File: src/rtl/fetch_queue.sv
// fetch_queue: instruction fetch unit with a small in-order queue toward decode.
// Optional build macro FETCH_BYPASS_EN: a response arriving into an empty
// queue is presented to decode in the same cycle (request-to-valid latency 1).
// Without it every response is written to the queue first (latency 2).
module fetch_queue #(
   parameter int unsigned DEPTH    = 4,
   parameter int unsigned ADDR_W   = 32,
   parameter int unsigned INST_W   = 32,
   parameter logic [ADDR_W-1:0] RESET_PC = '0
) (
   input  logic                        clk,
   input  logic                        rst,
   output logic                        imem_req_o,
   output logic [ADDR_W-1:0]           imem_addr_o,
   input  logic [INST_W-1:0]           imem_inst,
   input  logic                        jump,
   input  logic [ADDR_W-1:0]           jump_addr,
   output logic                        valid_o,
   input  logic                        ready_i,
   output logic [INST_W-1:0]           inst_o,
   output logic [ADDR_W-1:0]           inst_addr_o,
   output logic [$clog2(DEPTH):0]      count_o
);

   localparam int unsigned IDX_W = $clog2(DEPTH);
   localparam int unsigned PTR_W = IDX_W + 1;

   logic [ADDR_W-1:0] pc_q;
   logic [ADDR_W-1:0] resp_addr_q;
   logic [PTR_W-1:0]  wr_ptr_q;
   logic [PTR_W-1:0]  rd_ptr_q;
   logic              inflight_q;
   logic              stale_q;

   logic [INST_W-1:0] inst_mem [DEPTH];
   logic [ADDR_W-1:0] addr_mem [DEPTH];

   logic [IDX_W-1:0]  wr_idx;
   logic [IDX_W-1:0]  rd_idx;
   logic [PTR_W-1:0]  count;
   logic [PTR_W:0]    occ;
   logic              empty;
   logic              full;
   logic              resp_valid;
   logic              valid_c;
   logic              xfer;
   logic              enq;
   logic              deq;
   logic              req;
   logic [INST_W-1:0] head_inst;
   logic [ADDR_W-1:0] head_addr;

   // Queue status from wrap-bit pointers
   always_comb begin
      wr_idx = wr_ptr_q[IDX_W-1:0];
      rd_idx = rd_ptr_q[IDX_W-1:0];
      count  = wr_ptr_q - rd_ptr_q;
      empty  = (wr_ptr_q == rd_ptr_q);
      full   = (wr_ptr_q[IDX_W] != rd_ptr_q[IDX_W]) && (wr_idx == rd_idx);
   end

   // Head selection, handshake, enqueue/dequeue and request decision
   always_comb begin
      resp_valid = ~rst & inflight_q & ~stale_q;
`ifdef FETCH_BYPASS_EN
      valid_c   = ~empty | resp_valid;
      head_inst = empty ? imem_inst   : inst_mem[rd_idx];
      head_addr = empty ? resp_addr_q : addr_mem[rd_idx];
      xfer      = valid_c & ready_i & ~jump;
      deq       = xfer & ~empty;
      enq       = resp_valid & ~jump & ~(empty & ready_i) & (~full | deq);
`else
      valid_c   = ~empty;
      head_inst = inst_mem[rd_idx];
      head_addr = addr_mem[rd_idx];
      xfer      = valid_c & ready_i & ~jump;
      deq       = xfer;
      enq       = resp_valid & ~jump & (~full | deq);
`endif
      occ = (PTR_W+1)'(count) + (PTR_W+1)'(resp_valid) - (PTR_W+1)'(xfer);
      req = ~rst & ~jump & (occ < (PTR_W+1)'(DEPTH));
   end

   // Output drive; everything is forced to zero while in reset
   always_comb begin
      imem_req_o  = req;
      imem_addr_o = rst ? '0 : pc_q;
      valid_o     = ~rst & valid_c;
      inst_o      = valid_o ? head_inst : '0;
      inst_addr_o = valid_o ? head_addr : '0;
      count_o     = rst ? '0 : count;
   end

   // Control state: pc, pointers, inflight and stale tracking
   always_ff @(posedge clk) begin
      if (rst) begin
         pc_q        <= RESET_PC;
         resp_addr_q <= '0;
         wr_ptr_q    <= '0;
         rd_ptr_q    <= '0;
         inflight_q  <= 1'b0;
         stale_q     <= 1'b0;
      end else if (jump) begin
         pc_q       <= jump_addr;
         wr_ptr_q   <= '0;
         rd_ptr_q   <= '0;
         inflight_q <= 1'b0;
         stale_q    <= 1'b1;
      end else begin
         stale_q    <= 1'b0;
         inflight_q <= req;
         if (req) begin
            pc_q        <= pc_q + ADDR_W'(4);
            resp_addr_q <= pc_q;
         end
         if (enq) wr_ptr_q <= wr_ptr_q + PTR_W'(1);
         if (deq) rd_ptr_q <= rd_ptr_q + PTR_W'(1);
      end
   end

   // Queue storage, written with the response and its request address
   always_ff @(posedge clk) begin
      if (enq) begin
         inst_mem[wr_idx] <= imem_inst;
         addr_mem[wr_idx] <= resp_addr_q;
      end
   end

endmodule

File: config.mk
export PLATFORM = ihp-sg13g2
export DESIGN_NAME = fetch_queue
export DESIGN_NICKNAME = d
export VERILOG_FILES = /design/src/rtl/fetch_queue.sv
export SDC_FILE = /design/constraint.sdc
export NUM_CORES = 1
export LEC_CHECK = 0
export BUFFER_PORTS_ARGS = -buffer_cell sg13g2_buf_2
export CORE_ASPECT_RATIO = 2
export CORE_MARGIN = 22
export CORE_UTILIZATION = 60
export CTS_CLUSTER_DIAMETER = 30
export DETAILED_ROUTE_END_ITERATION = 12
export GPL_TIMING_DRIVEN = 0
export PLACE_DENSITY = 0.89
export SKIP_LAST_GASP = 1
export SYNTH_ARGS = -nofsm -noshare
export SYNTH_HDL_FRONTEND = slang
export SYNTH_SLANG_ARGS = --single-unit
File: constraint.sdc
create_clock -name clk -period 2.75 [get_ports clk]
set_input_delay 0.1375 -clock clk [delete_from_list [all_inputs] [get_ports clk]]
set_output_delay 0.1375 -clock clk [all_outputs]
set_load 0.005 [all_outputs]
; ---- Yosys cells after proc, flatten, opt, wreduce, memory -nomap -nowiden
; Memories as Yosys holds them, arrays and structs flattened. A register that Yosys moved wholly into a read port is not among the register bits.
; Index checks and enable logic that the tools add are counted.
; Widths: inputs -> output; s select.
[op_classes]
n_mux = 13
n_mul = 0
bitwise_logic = 15
reduce_logical = 4
magnitude_cmp = 1
add_sub_neg = 6
shifts = 0
n_eq_ne = 3
div = 0
[op_table]
columns = cell, count
row1 = $mux 32, 5
row2 = $add 32x3->32 const B, 1
row3 = $and 1x1->1, 9
row4 = $mux 2, 4
row5 = $add 3x1->3 const B, 2
row6 = $not 1->1, 5
row7 = $add 3x1->4, 1
row8 = $lt 4x3->1 const B, 1
row9 = $sub 4x1->4, 1
row10 = $eq 3x3->1, 1
row11 = $mux 1, 3
row12 = $mux 3, 1
row13 = $sub 3x3->3, 1
row14 = $eq 2x2->1, 1
row15 = $reduce_and 2->1, 1
row16 = $reduce_bool 2->1, 1
row17 = $reduce_or 2->1, 1
row18 = $logic_and 1x1->1, 1
row19 = $ne 1x1->1, 1
row20 = $or 1x1->1, 1
[word_totals]
rom_bits = 0
out_inout_bits = 101
elab_cells = 50
memories = 2
mem_bits_rw = 256
latchBits = 0
reg_bits = 72
[memory_table]
columns = memory, words, word_bits, rd, rd_clocked_by_memory_dff, write_ports, line
row1 = addr_mem, 4, 32, 1, 1, 1, 36  ; logic [ADDR_W-1:0] addr_mem [DEPTH];
row2 = inst_mem, 4, 32, 1, 1, 1, 35  ; logic [INST_W-1:0] inst_mem [DEPTH];

; ---- Longest topological paths before layout
; Gate-level depths: netlist (run 1).
[depth]
ltp_word = 9
mapped_depth = 11
mapped_depth_nobuf = 6

; ---- Worst setup path before layout (run 1)
; No wires, ideal clock.
[synth_timing]
kind = flip-flop to flip-flop
start = register rd_ptr_q[1]
end = register resp_addr_q[19]
t_arrival_ns = 1.366
setup_ns = 0.122
path_slack_ns = 1.262
required_ns = 2.628
path_stages_with_launch = 11
path_cell_list = dfrbpq_1 > buf_16 > xnor2_1 > xnor2_1 > or4_1 > and3_2 > buf_4 > nor3_2 > buf_8 > buf_16 > mux2_1
[synth_between]
elab_chain_cells = 8
[synth_rtl]
columns = element, line
row1 = "start, declared", 31  ; logic [PTR_W-1:0] rd_ptr_q;
row2 = "start signal, assigned", 117  ; if (deq) rd_ptr_q <= rd_ptr_q + PTR_W'(1);
row3 = "parallel branches: the longest is 4 deep, another holds $add 3x1->4", --
row4 = $sub 4x1->4 (*), 80  ; occ = (PTR_W+1)'(count) + (PTR_W+1)'(resp_valid) - (PTR_W+1)'(xfer);
row5 = $lt 4x3->1 (*), 81  ; req = ~rst & ~jump & (occ < (PTR_W+1)'(DEPTH));
row6 = $and 1x1->1 (*), 81
row7 = $reduce_and 2->1 (no line) (*), --
row8 = "end signal, assigned", 114  ; resp_addr_q <= pc_q;
row9 = "end, declared", 29  ; logic [ADDR_W-1:0] resp_addr_q;
; Mark *: on every way between the ends.
; A chain may end at the register's enable or synchronous reset.

; ---- Worst setup path after layout (run 1)
[layout_timing]
start = register rd_ptr_q[1]
end = output imem_req_o
[layout_between]
elab_chain_cells = 7
[layout_rtl]
columns = element, line
row1 = "parallel branches: the longest is 4 deep, another holds $add 3x1->4", --
row2 = $sub 4x1->4 (*), 80
row3 = $lt 4x3->1 (*), 81
row4 = $and 1x1->1 (*), 81
row5 = "end, declared", 13  ; output logic imem_req_o,
; Marked as above.

==> results.md, run 1 <==
* Metal4 Use GR at 2.35%
* Starting Density at roughly three fifths
* Initial antenna violation count at 0
* Hold Path End: pc_q[0]
* F_max at about 390 MHz
* Hold wc startpoint: jump_addr[0]
* Final non-filler cell total at around 1.9k
* Syn-to-layout area delta at 28.0%
* DRC violations left at 0
* Ys flop type: dfrbpq_1
* Vias/cell at approximately 6.3
* RSZ-0062 raised after global routing: no
* Status: finished clean
* Die Y at about 360 um
* Die W at about 200 um
* Slowest CP cell: dfrbpq_1
* Reg2Reg Setup Slack at 0.34 ns
* Worst r2r src: rd_ptr_q[1]
* Hpwl dp at about 48000 um
* Pins over their fanout limit at 0
* IO Pins at 169
* Share of layout cells above drive strength 1 at 17.2%
* GRT overflow at 0
* Post-synthesis mux area share at between 20% and 30%
* Largest family of logic cells by synthesized area: multiplexers
* Final #Nets at roughly 2.0k
* Final GP Congestion at ~0.55
* Avg Cell Area, Syn at 23.7 um2
* Worst Tran Pin Value at roughly 0.47 ns
* Post-synth cell types at 38
* Final setup violation count at 0
* Fin crit share at between 90 and 100%
* Mapped Cells at about 1.2k
* DRT Pass-1 Iters at 4
* Core area at between 40000 and 50000 um2
* CP Data Required Time at 2.61 ns
* Most Crowded Layer GR: Metal2
* CTS resizes at 0
* Placed cell count at 1817
* Hold Vio Cnt, Final at 0
* Synth Warn # at 1
* Wire per inst at about 34 um
* CP Cell Sequence: buf_16, buf_1, xnor2_1, xnor2_1, and2_1, buf_8, nand2b_1, buf_8, buf_1, nor3_2, buf_8, buf_16, buf_1, buf_2
* Max-cap violations at 0
* Hold path cells at 3
* Peak supply drop at between 5 and 6 mV
* XOR/XNOR share of the synthesized area at less than 1%
* Grt Metal3 use at between 10% and 20%
* Register bit total from synthesis at 330
* Reg2reg end: addr_mem[3][9]
* Root buffer cell: buf_16
* TritonCTS Buffers at 65
* Number of global-route vias before repair at around 12k
* N_taps at 0
* Clock Power Share at a little over two fifths
* WS Path Type: flip-flop to output pin
* Sw Pwr at between 2 and 2.5 mW
* Layout Skew at 0.00679 ns
* Cell Area, Synth at 29300 um2
* Die ar. at 71400 um2
* Port bufs at 166
* Worst endpoint data arrival time at roughly 2.4 ns
* Clock sinks at 330
* Hold buffer count at CTS at 0
* H-Tree Depth at 3
* Static leakage at 1010 nW
* P_int at approximately 11 mW
* Max-slew headroom at 81.2%
* Worst r2r path cells at 13
* Max Slew Vio Count at 0
* First-pass GRT wire length at ~96000 um
* Delay-heaviest family, CP: buffers and inverters
* Largest net degree at the start of global routing at 9
* CP max stage delay at roughly 0.22 ns
* Most frequent cells in the layout: 330 x dfrbpq_1, 330 x tiehi, 288 x mux2_1, 200 x buf_2, 143 x buf_1
* TNS Setup at 0 ns
* PD cells at around 360 nW/um2
* Routed Antenna Nets at 0
* CP Capture Type: output pin
* Std-Cell Rows at 82
* Metal2 Usage GRT at a little under a third
* CTS max path bufs at 3
* Final min period at ~2.6 ns
* GRT Total Usage at a little under an eighth
* CTS tree: done
* # diodes at 0
* Seq/Total Area, Yosys at between 50% and 60%
* Post-CTS Setup Bufs at 0
* Worst Path Buf+Inv at 9
* Worst hold path class: primary input to flip-flop
* Switching Fraction at between 10% and 20%
* Simple-gate share of the synthesized area at approximately 12%
* Clock-pin slew on the worst setup and hold paths at approximately 0.03 ns
* Seq pwr share at ~51%
* Starting DRT DRC Count at 778
* Drt total wl at about 65000 um
* Clock latency on the worst-skew pair at roughly 0.28 ns
* Routed vias at about 12k
* Complex-gate fraction of the synthesized area at under 10%
* CP startpoint kind: flip-flop
* Combinational fraction of design power at under 10%
* Crit-path max FO at 8
synthesized netlist by cell type, types with 11 or more instances:
cell	n	share of area, %
dfrbpq_1	330	55
mux2_1	288	18
and2_1	76	2.4
nor2b_1	70	2.2
mux4_1	64	8.3
buf_1	56	1.4
nand3_1	41	1.3
buf_2	34	1.1
nor2_1	32	0.79
nor3_1	25	0.77
a21oi_1	21	0.65
o21ai_1	21	0.65
nand2_1	20	0.49
nor4_1	19	0.71
a22oi_1	15	0.55
buf_4	15	0.74
nand4_1	14	0.52
or2_1	13	0.40
and4_1	11	0.54
metal layers:
metal / routed length (um) / vias up
Metal5: 32 / -
Metal4: 5380 / 20
Metal3: 24100 / 530
Metal2: 35100 / 5627
Metal1: - / 5818
power groups by stage:
stage	registers (mW)	logic [mW]	clock network, mW
finish	6.92	0.627	5.91
global route	6.93	0.671	6.08
floorplan	6.92	0.440	0
CTS	6.92	0.606	5.92
global placement	6.95	0.560	0
detailed placement	6.96	0.592	0
final cells by class:
type	count	area [um2]
Buffer	116	1280
Clock buffer	81	3540
Clock inverter	20	154
Fill cell	1675	10800
Inverter	10	54.4
Multi-Input combinational cell	778	11800
Sequential cell	330	16200
Tie cell	330	2400
Timing Repair Buffer	253	2140
cells by family (layout without fill, tap and decap cells):
logic type | count (synthesis) | in the layout
other | 1 | 330
AO/OA/AOI/OAI | 63 | 63
flip-flops | 330 | 330
AND/OR/NAND/NOR | 353 | 353
XOR/XNOR | 10 | 10
buffers and inverters | 126 | 480
multiplexers | 352 | 352
through the flow:
step	hold slack, ns	total power, mW	area [um2]	util [%]	setup slack (ns)
floorplan	0.247	7.36	31700	-	1.26
global placement	0.308	7.51	33200	68.7	0.912
detailed placement	0.310	7.55	33800	70.0	0.407
CTS	0.00672	13.4	37500	77.7	0.192
global route	0.000718	13.7	37500	77.7	0.0292
finish	0.0405	13.5	37500	77.7	0.196
worst min-delay path, cell delays in order:
cell     delay, ns
buf_2         0.06
nand2_1       0.04
a21oi_1       0.05
state kept, by name, summed over array words and instances, names as in the netlist, named ones only:
name,cells
stale_q,1
wr_ptr_q,3
inflight_q,1
resp_addr_q,32
inst_mem,128
rd_ptr_q,3
pc_q,32
addr_mem,128
worst max path at each step:
stage,from,endpoint,cells after the start
after global routing,rd_ptr_q[1],imem_req_o,14
after floorplan,rd_ptr_q[1],resp_addr_q[19],10
after detailed placement,rd_ptr_q[1],addr_mem[1][11],13
after CTS,rd_ptr_q[1],imem_req_o,14
final,rd_ptr_q[1],imem_req_o,14
after global placement,wr_ptr_q[0],inst_addr_o[19],8
No activity file was read; power rests on OpenSTA's default activity.
==> inputs of run 2 (changes only) <==
- CORE_MARGIN: 22 -> default
- REMOVE_ABC_BUFFERS: default -> 1
==> run 2 against run 1 <==
Cell area shrank 2.6%. Count of clock-buffer cells in the layout shrank 2. Core utilization shrank 2.0 points. Combinational power shrank 9.1%. Critical path type is now primary input to output pin. Largest power group unchanged.
==> results.md, run 2 (synthesized netlist as in run 1, its figures left out) <==
* Final GP Congestion at roughly 0.54
* Worst r2r src: rd_ptr_q[1]
* Final setup violation count at 0
* Routed vias at roughly 11k
* Combinational fraction of design power at ~4.4%
* Pins over their fanout limit at 0
* Die W at roughly 190 um
* Status: finished clean
* GRT overflow at 0
* CP startpoint kind: primary input
* TritonCTS Buffers at slightly above 60
* Max-cap violations at 0
* Hold wc startpoint: jump_addr[19]
* Std-Cell Rows at 82
* Worst setup path startpoint: jump
* RSZ-0062 raised after global routing: no
* Clock sinks at 330
* H-Tree Depth at 3
* Post-CTS Setup Bufs at 0
* Worst r2r path cells at 11
* Fin crit share at 92.1%
* Reg area at between 15000 and 20000 um2
* Reg2Reg Setup Slack at around 0.4 ns
* Top Metal Used: Metal5
* Max Slew Vio Count at 0
* F_max at between 300 and 400 MHz
* Hpwl dp at about 42000 um
* Share of layout cells above drive strength 1 at around 15%
* # diodes at 0
* Vias/cell at 6.05
* Clock Power Share at 42.8%
* Reg2reg end: resp_addr_q[14]
* Sw Pwr at slightly above 2 mW
* Peak supply drop at 5.26 mV
* P_int at ~11 mW
* Syn-to-layout area delta at 24.8%
* Layout Skew at approximately 0.0096 ns
* Seq pwr share at between 50 and 60%
* Post-placement setup slack at -0.296 ns
* Hold Vio Cnt, Final at 0
* Routed Antenna Nets at 0
* Static leakage at about 1000 nW
* Number of global-route vias before repair at 11.9k
* First-pass GRT wire length at approximately 90000 um
* Port bufs at ~170
* N_taps at 0
* Initial antenna violation count at 0
* Clock latency on the worst-skew pair at between 0.2 and 0.3 ns
* Wire per inst at about 31 um
* Metal4 WL at 3430 um
* IO Pins at roughly 170
* Placed cell count at 1749
* DRT Pass-1 Iters at 5
* WS Path Type: primary input to output pin
* Starting DRT DRC Count at 565
* Starting Density at 60.6%
* Final non-filler cell total at between 1.5k and 2k
* DR WL Metal3 at between 20000 and 25000 um
* Drt total wl at 57500 um
* CP endpoint: imem_req_o
* Most frequent cells in the layout: 330 x dfrbpq_1, 330 x tiehi, 288 x mux2_1, 171 x buf_2, 128 x buf_1
* TNS Setup at 0 ns
* Worst hold path class: primary input to flip-flop
* CP Data Required Time at approximately 2.6 ns
* Final #Nets at 1889
* DRC violations left at 0
* Crit-path max FO at 8
* Root buffer cell: buf_16
* Area of the multi-input gates at roughly 12000 um2
* Post-route Metal2 wirelength at around 30000 um
* Largest net degree at the start of global routing at 9
* Worst endpoint data arrival time at roughly 2.4 ns
* CTS max path bufs at 3
* Final min period at approximately 2.5 ns
* Worst Tran Pin Value at 0.473 ns
* Filler cells at about 1.8k
* CP Capture Type: output pin
* CTS tree: done
* PD cells at between 300 and 400 nW/um2
* Die ar. at 66500 um2
* Die Y at about 350 um
* Clock-pin slew on the worst setup and hold paths at about 0.030 ns
* Core area at between 40000 and 50000 um2
* Biggest regs: addr_mem (128), inst_mem (128)
* Setup slack after layout at 0.217 ns
* GRT Total Usage at between 10% and 20%
* Max-slew headroom at between 80 and 90%
* Switching Fraction at 15.4%
run 2: cell count changes in the layout (fill, tap and decap cells not counted), moves of 4 or more:
cell,previous run,this run
buf_4,15,2
inv_2,7,11
buf_2,200,171
buf_16,79,69
buf_1,143,128
dlygate4sd3_1,0,8
run 2: power groups by stage:
stage	Clock [mW]	Combinational [mW]	Sequential, mW
6_report	5.61	0.570	6.93
5_1_grt	5.80	0.620	6.94
4_1_cts	5.63	0.557	6.93
3_5_place_dp	0	0.539	6.97
3_3_place_gp	0	0.518	6.97
2_1_floorplan	0	0.398	6.93
run 2: through the flow:
stage	cell area, um2	total power, mW	util [%]	hold slack, ns
after floorplan	30400	7.33	-	0.190
after global placement	32000	7.48	66.1	0.309
after detailed placement	32900	7.51	68.1	0.309
after CTS	36600	13.1	75.6	0.0115
after global routing	36600	13.4	75.7	0.0113
final	36600	13.1	75.7	0.0534
run 2: final cells by class:
type	instances	area share (%)
clock buffers	79	9.20
clock inverters	19	0.392
inverters	10	0.154
multi-input cells	778	32.3
flip-flops and latches	330	44.2
tie cells	330	6.55
repair buffers	309	7.22
run 2: worst min-delay path by stage:
| stage | slack (ns) | cells after the start | to |
|---|---|---|---|
| floorplan | 0.19 | 1 | pc_q[0] |
| global placement | 0.31 | 1 | addr_mem[0][7] |
| detailed placement | 0.31 | 1 | inst_mem[0][20] |
| CTS | 0.01 | 2 | inst_mem[0][27] |
| global route | 0.01 | 2 | inst_mem[0][23] |
| finish | 0.05 | 3 | pc_q[19] |
run 2: timing repair:
action,in CTS,in global routing
endpoints found under the hold margin,8,0
gates cloned,0,0
hold buffers,8,0
resized for setup,4,4
setup endpoints to repair,1,1
run 2: layer usage:
layer	track usage [%]	vias up
Metal5	0	-
Metal4	1.39	8
Metal3	16.9	388
Metal2	29.1	5135
Metal1	-	5683
run 2: critical path: stages:
cell	delay (ns)
buf_2	0.06
buf_1	0.15
buf_2	0.17
inv_2	0.08
buf_1	0.16
buf_2	0.18
nand2_1	0.09
or4_1	0.22
and3_2	0.11
buf_1	0.11
buf_2	0.16
nor3_2	0.18
buf_4	0.18
buf_1	0.15
buf_4	0.17
buf_2	0.09
==> inputs of run 3 (changes only) <==
- CORE_UTILIZATION: 60 -> 59
- PLACE_DENSITY: 0.89 -> 0.87
- SETUP_SLACK_MARGIN: default -> 0.05
- clock period: 2.75 -> 2.53 ns (I/O delays scaled with it)
==> run 3 against run 2 <==
Count of clock-buffer cells in the layout did not move. Critical path depth did not move. Die area rose by 1.5%. Routed wire length rose by 0.53%. Worst hold slack got worse by 0.020 ns. Sequential power rose by 8.7%. Highest routed layer unchanged.
==> results.md, run 3 (synthesized netlist as in run 1, its figures left out) <==
* Std-Cell Rows at 83
* CTS max path bufs at 3
* GRT Total Usage at between 10% and 20%
* Max Slew Vio Count at 0
* Most Crowded Layer GR: Metal2
* Status: finished clean
* H-Tree Depth at 3
* Die W at ~190 um
* Routed vias at 11.4k
* Setup slack after layout at around 0.16 ns
* Pins over their fanout limit at 0
* Final GP Congestion at ~0.53
* Post-route Metal2 wirelength at ~31000 um
* WS Path Type: primary input to flip-flop
* Starting Density at between 50% and 60%
* CP Data Required Time at 2.69 ns
* CP startpoint kind: primary input
* Most common cell after layout, fill and taps aside: tiehi
* RSZ-0062 raised after global routing: no
* CP Capture Type: flip-flop
* Die ar. at between 60000 and 70000 um2
* Layout Skew at between 0.005 and 0.006 ns
* PD cells at between 300 and 400 nW/um2
* Max-cap violations at 0
* Vias/cell at just over 6
* Core area at 49200 um2
* F_max at between 400 and 500 MHz
* Share of layout cells above drive strength 1 at between 10% and 20%
* First-pass GRT wire length at between 80000 and 90000 um
* Final non-filler cell total at between 1.5k and 2k
* Routed Antenna Nets at 0
* Port bufs at about 170
* Post-placement setup slack at -0.518 ns
* GRT overflow at 0
* Syn-to-layout area delta at 24.9%
* CTS tree: done
* Hpwl dp at 42700 um
* Metal2 Usage GRT at just under 30%
* Clock latency on the worst-skew pair at ~0.28 ns
* N_taps at 0
* TritonCTS Buffers at 64
* Wire per inst at 31.1 um
* Starting DRT DRC Count at 661
* Most frequent cells in the layout: 330 x tiehi, 327 x dfrbpq_1, 288 x mux2_1, 171 x buf_2, 132 x buf_1
* Clock sinks at 330
* Largest net degree at the start of global routing at 9
* Placed cell count at around 1.8k
* Metal4 WL at 3230 um
* Worst endpoint data arrival time at about 2.5 ns
* Power Total at roughly 14 mW
* Biggest regs: addr_mem (128), inst_mem (128)
* IO Pins at about 170
* Grt Metal3 use at between 10% and 20%
* Initial antenna violation count at 0
* Worst hold path class: primary input to flip-flop
* Number of global-route vias before repair at between 10k and 15k
* Static leakage at between 1000 and 1500 nW
* Final #Nets at ~1.9k
* Final setup violation count at 0
* Final min period at between 2 and 2.5 ns
* DRC violations left at 0
* Drt total wl at slightly below 60000 um
* Hold Vio Cnt, Final at 0
* Peak supply drop at around 3.4 mV
* Clock-pin slew on the worst setup and hold paths at ~0.020 ns
* Root buffer cell: buf_16
* Metal4 Use GR at less than 1%
* Die Y at 350 um
* Fin crit share at 93.6%
* DRT Pass-1 Iters at 5
* DR WL Metal3 at ~24000 um
* Max-slew headroom at between 80% and 90%
* Crit-path max FO at 8
* Worst Tran Pin Value at 0.472 ns
* # diodes at 0
[run 3: cell types whose count changed in the layout (fill, tap and decap cells not counted), sizes merged]
cell | previous run | this run
buf | 380 | 386
dlygate4sd3 | 8 | 2
inv | 29 | 34
[run 3: where the power goes]
| group | total (mW) | switching, mW | internal, mW |
|---|---|---|---|
| logic | 0.616 | 0.256 | 0.360 |
| registers | 7.53 | 0.125 | 7.40 |
| clock network | 6.19 | 1.87 | 4.33 |
[run 3: timing repair]
item	in CTS	in global routing
pin swaps	3	1
hold buffers	2	0
gates resized for setup	8	7
setup buffers	3	3
setup endpoints to repair	16	9
endpoints found under the hold margin	2	0
[run 3: path summary, 6_finish.rpt]
path                   start              end  slack (ns)  depth (start not counted)
max reg2reg      wr_ptr_q[1]  resp_addr_q[14]        0.20                         12
min             jump_addr[9]          pc_q[9]        0.03                          3
max                     jump  resp_addr_q[14]        0.16                         16
min reg2reg  addr_mem[2][13]  addr_mem[2][13]        0.31                          1
[run 3: worst max-delay path, stage by stage]
cell,delay [ns]
buf_2,0.07
buf_1,0.15
buf_2,0.16
inv_2,0.08
buf_4,0.14
nand2_1,0.07
or4_1,0.22
and3_2,0.10
buf_1,0.13
buf_1,0.15
buf_2,0.15
nor3_2,0.11
buf_1,0.13
buf_1,0.22
buf_1,0.29
mux2_1,0.22
[run 3: cell type report]
class / instances / area [um2]
Clock buffer: 79 / 3390
Timing Repair Buffer: 309 / 2600
Tie cell: 330 / 2400
Multi-Input combinational cell: 778 / 11800
Clock inverter: 24 / 189
Sequential cell: 330 / 16200
Fill cell: 1904 / 12600
Inverter: 10 / 56.2
[run 3: through the flow]
step	TNS [ns]	hold slack (ns)	area [um2]	util, %
after floorplan	-154.18	0.179	30400	-
after global placement	-838.12	0.309	32000	64.9
after detailed placement	-8.27	0.310	32900	66.9
after CTS	0	0.00132	36600	74.3
after global routing	0	0.000279	36600	74.4
final	0	0.0338	36600	74.4
[run 3: metal layers]
layer / up-vias / part of all wire [%]
Metal1: 5682 / -
Metal2: 5292 / 53
Metal3: 400 / 41
Metal4: 17 / 5.6
Metal5: - / 0.10
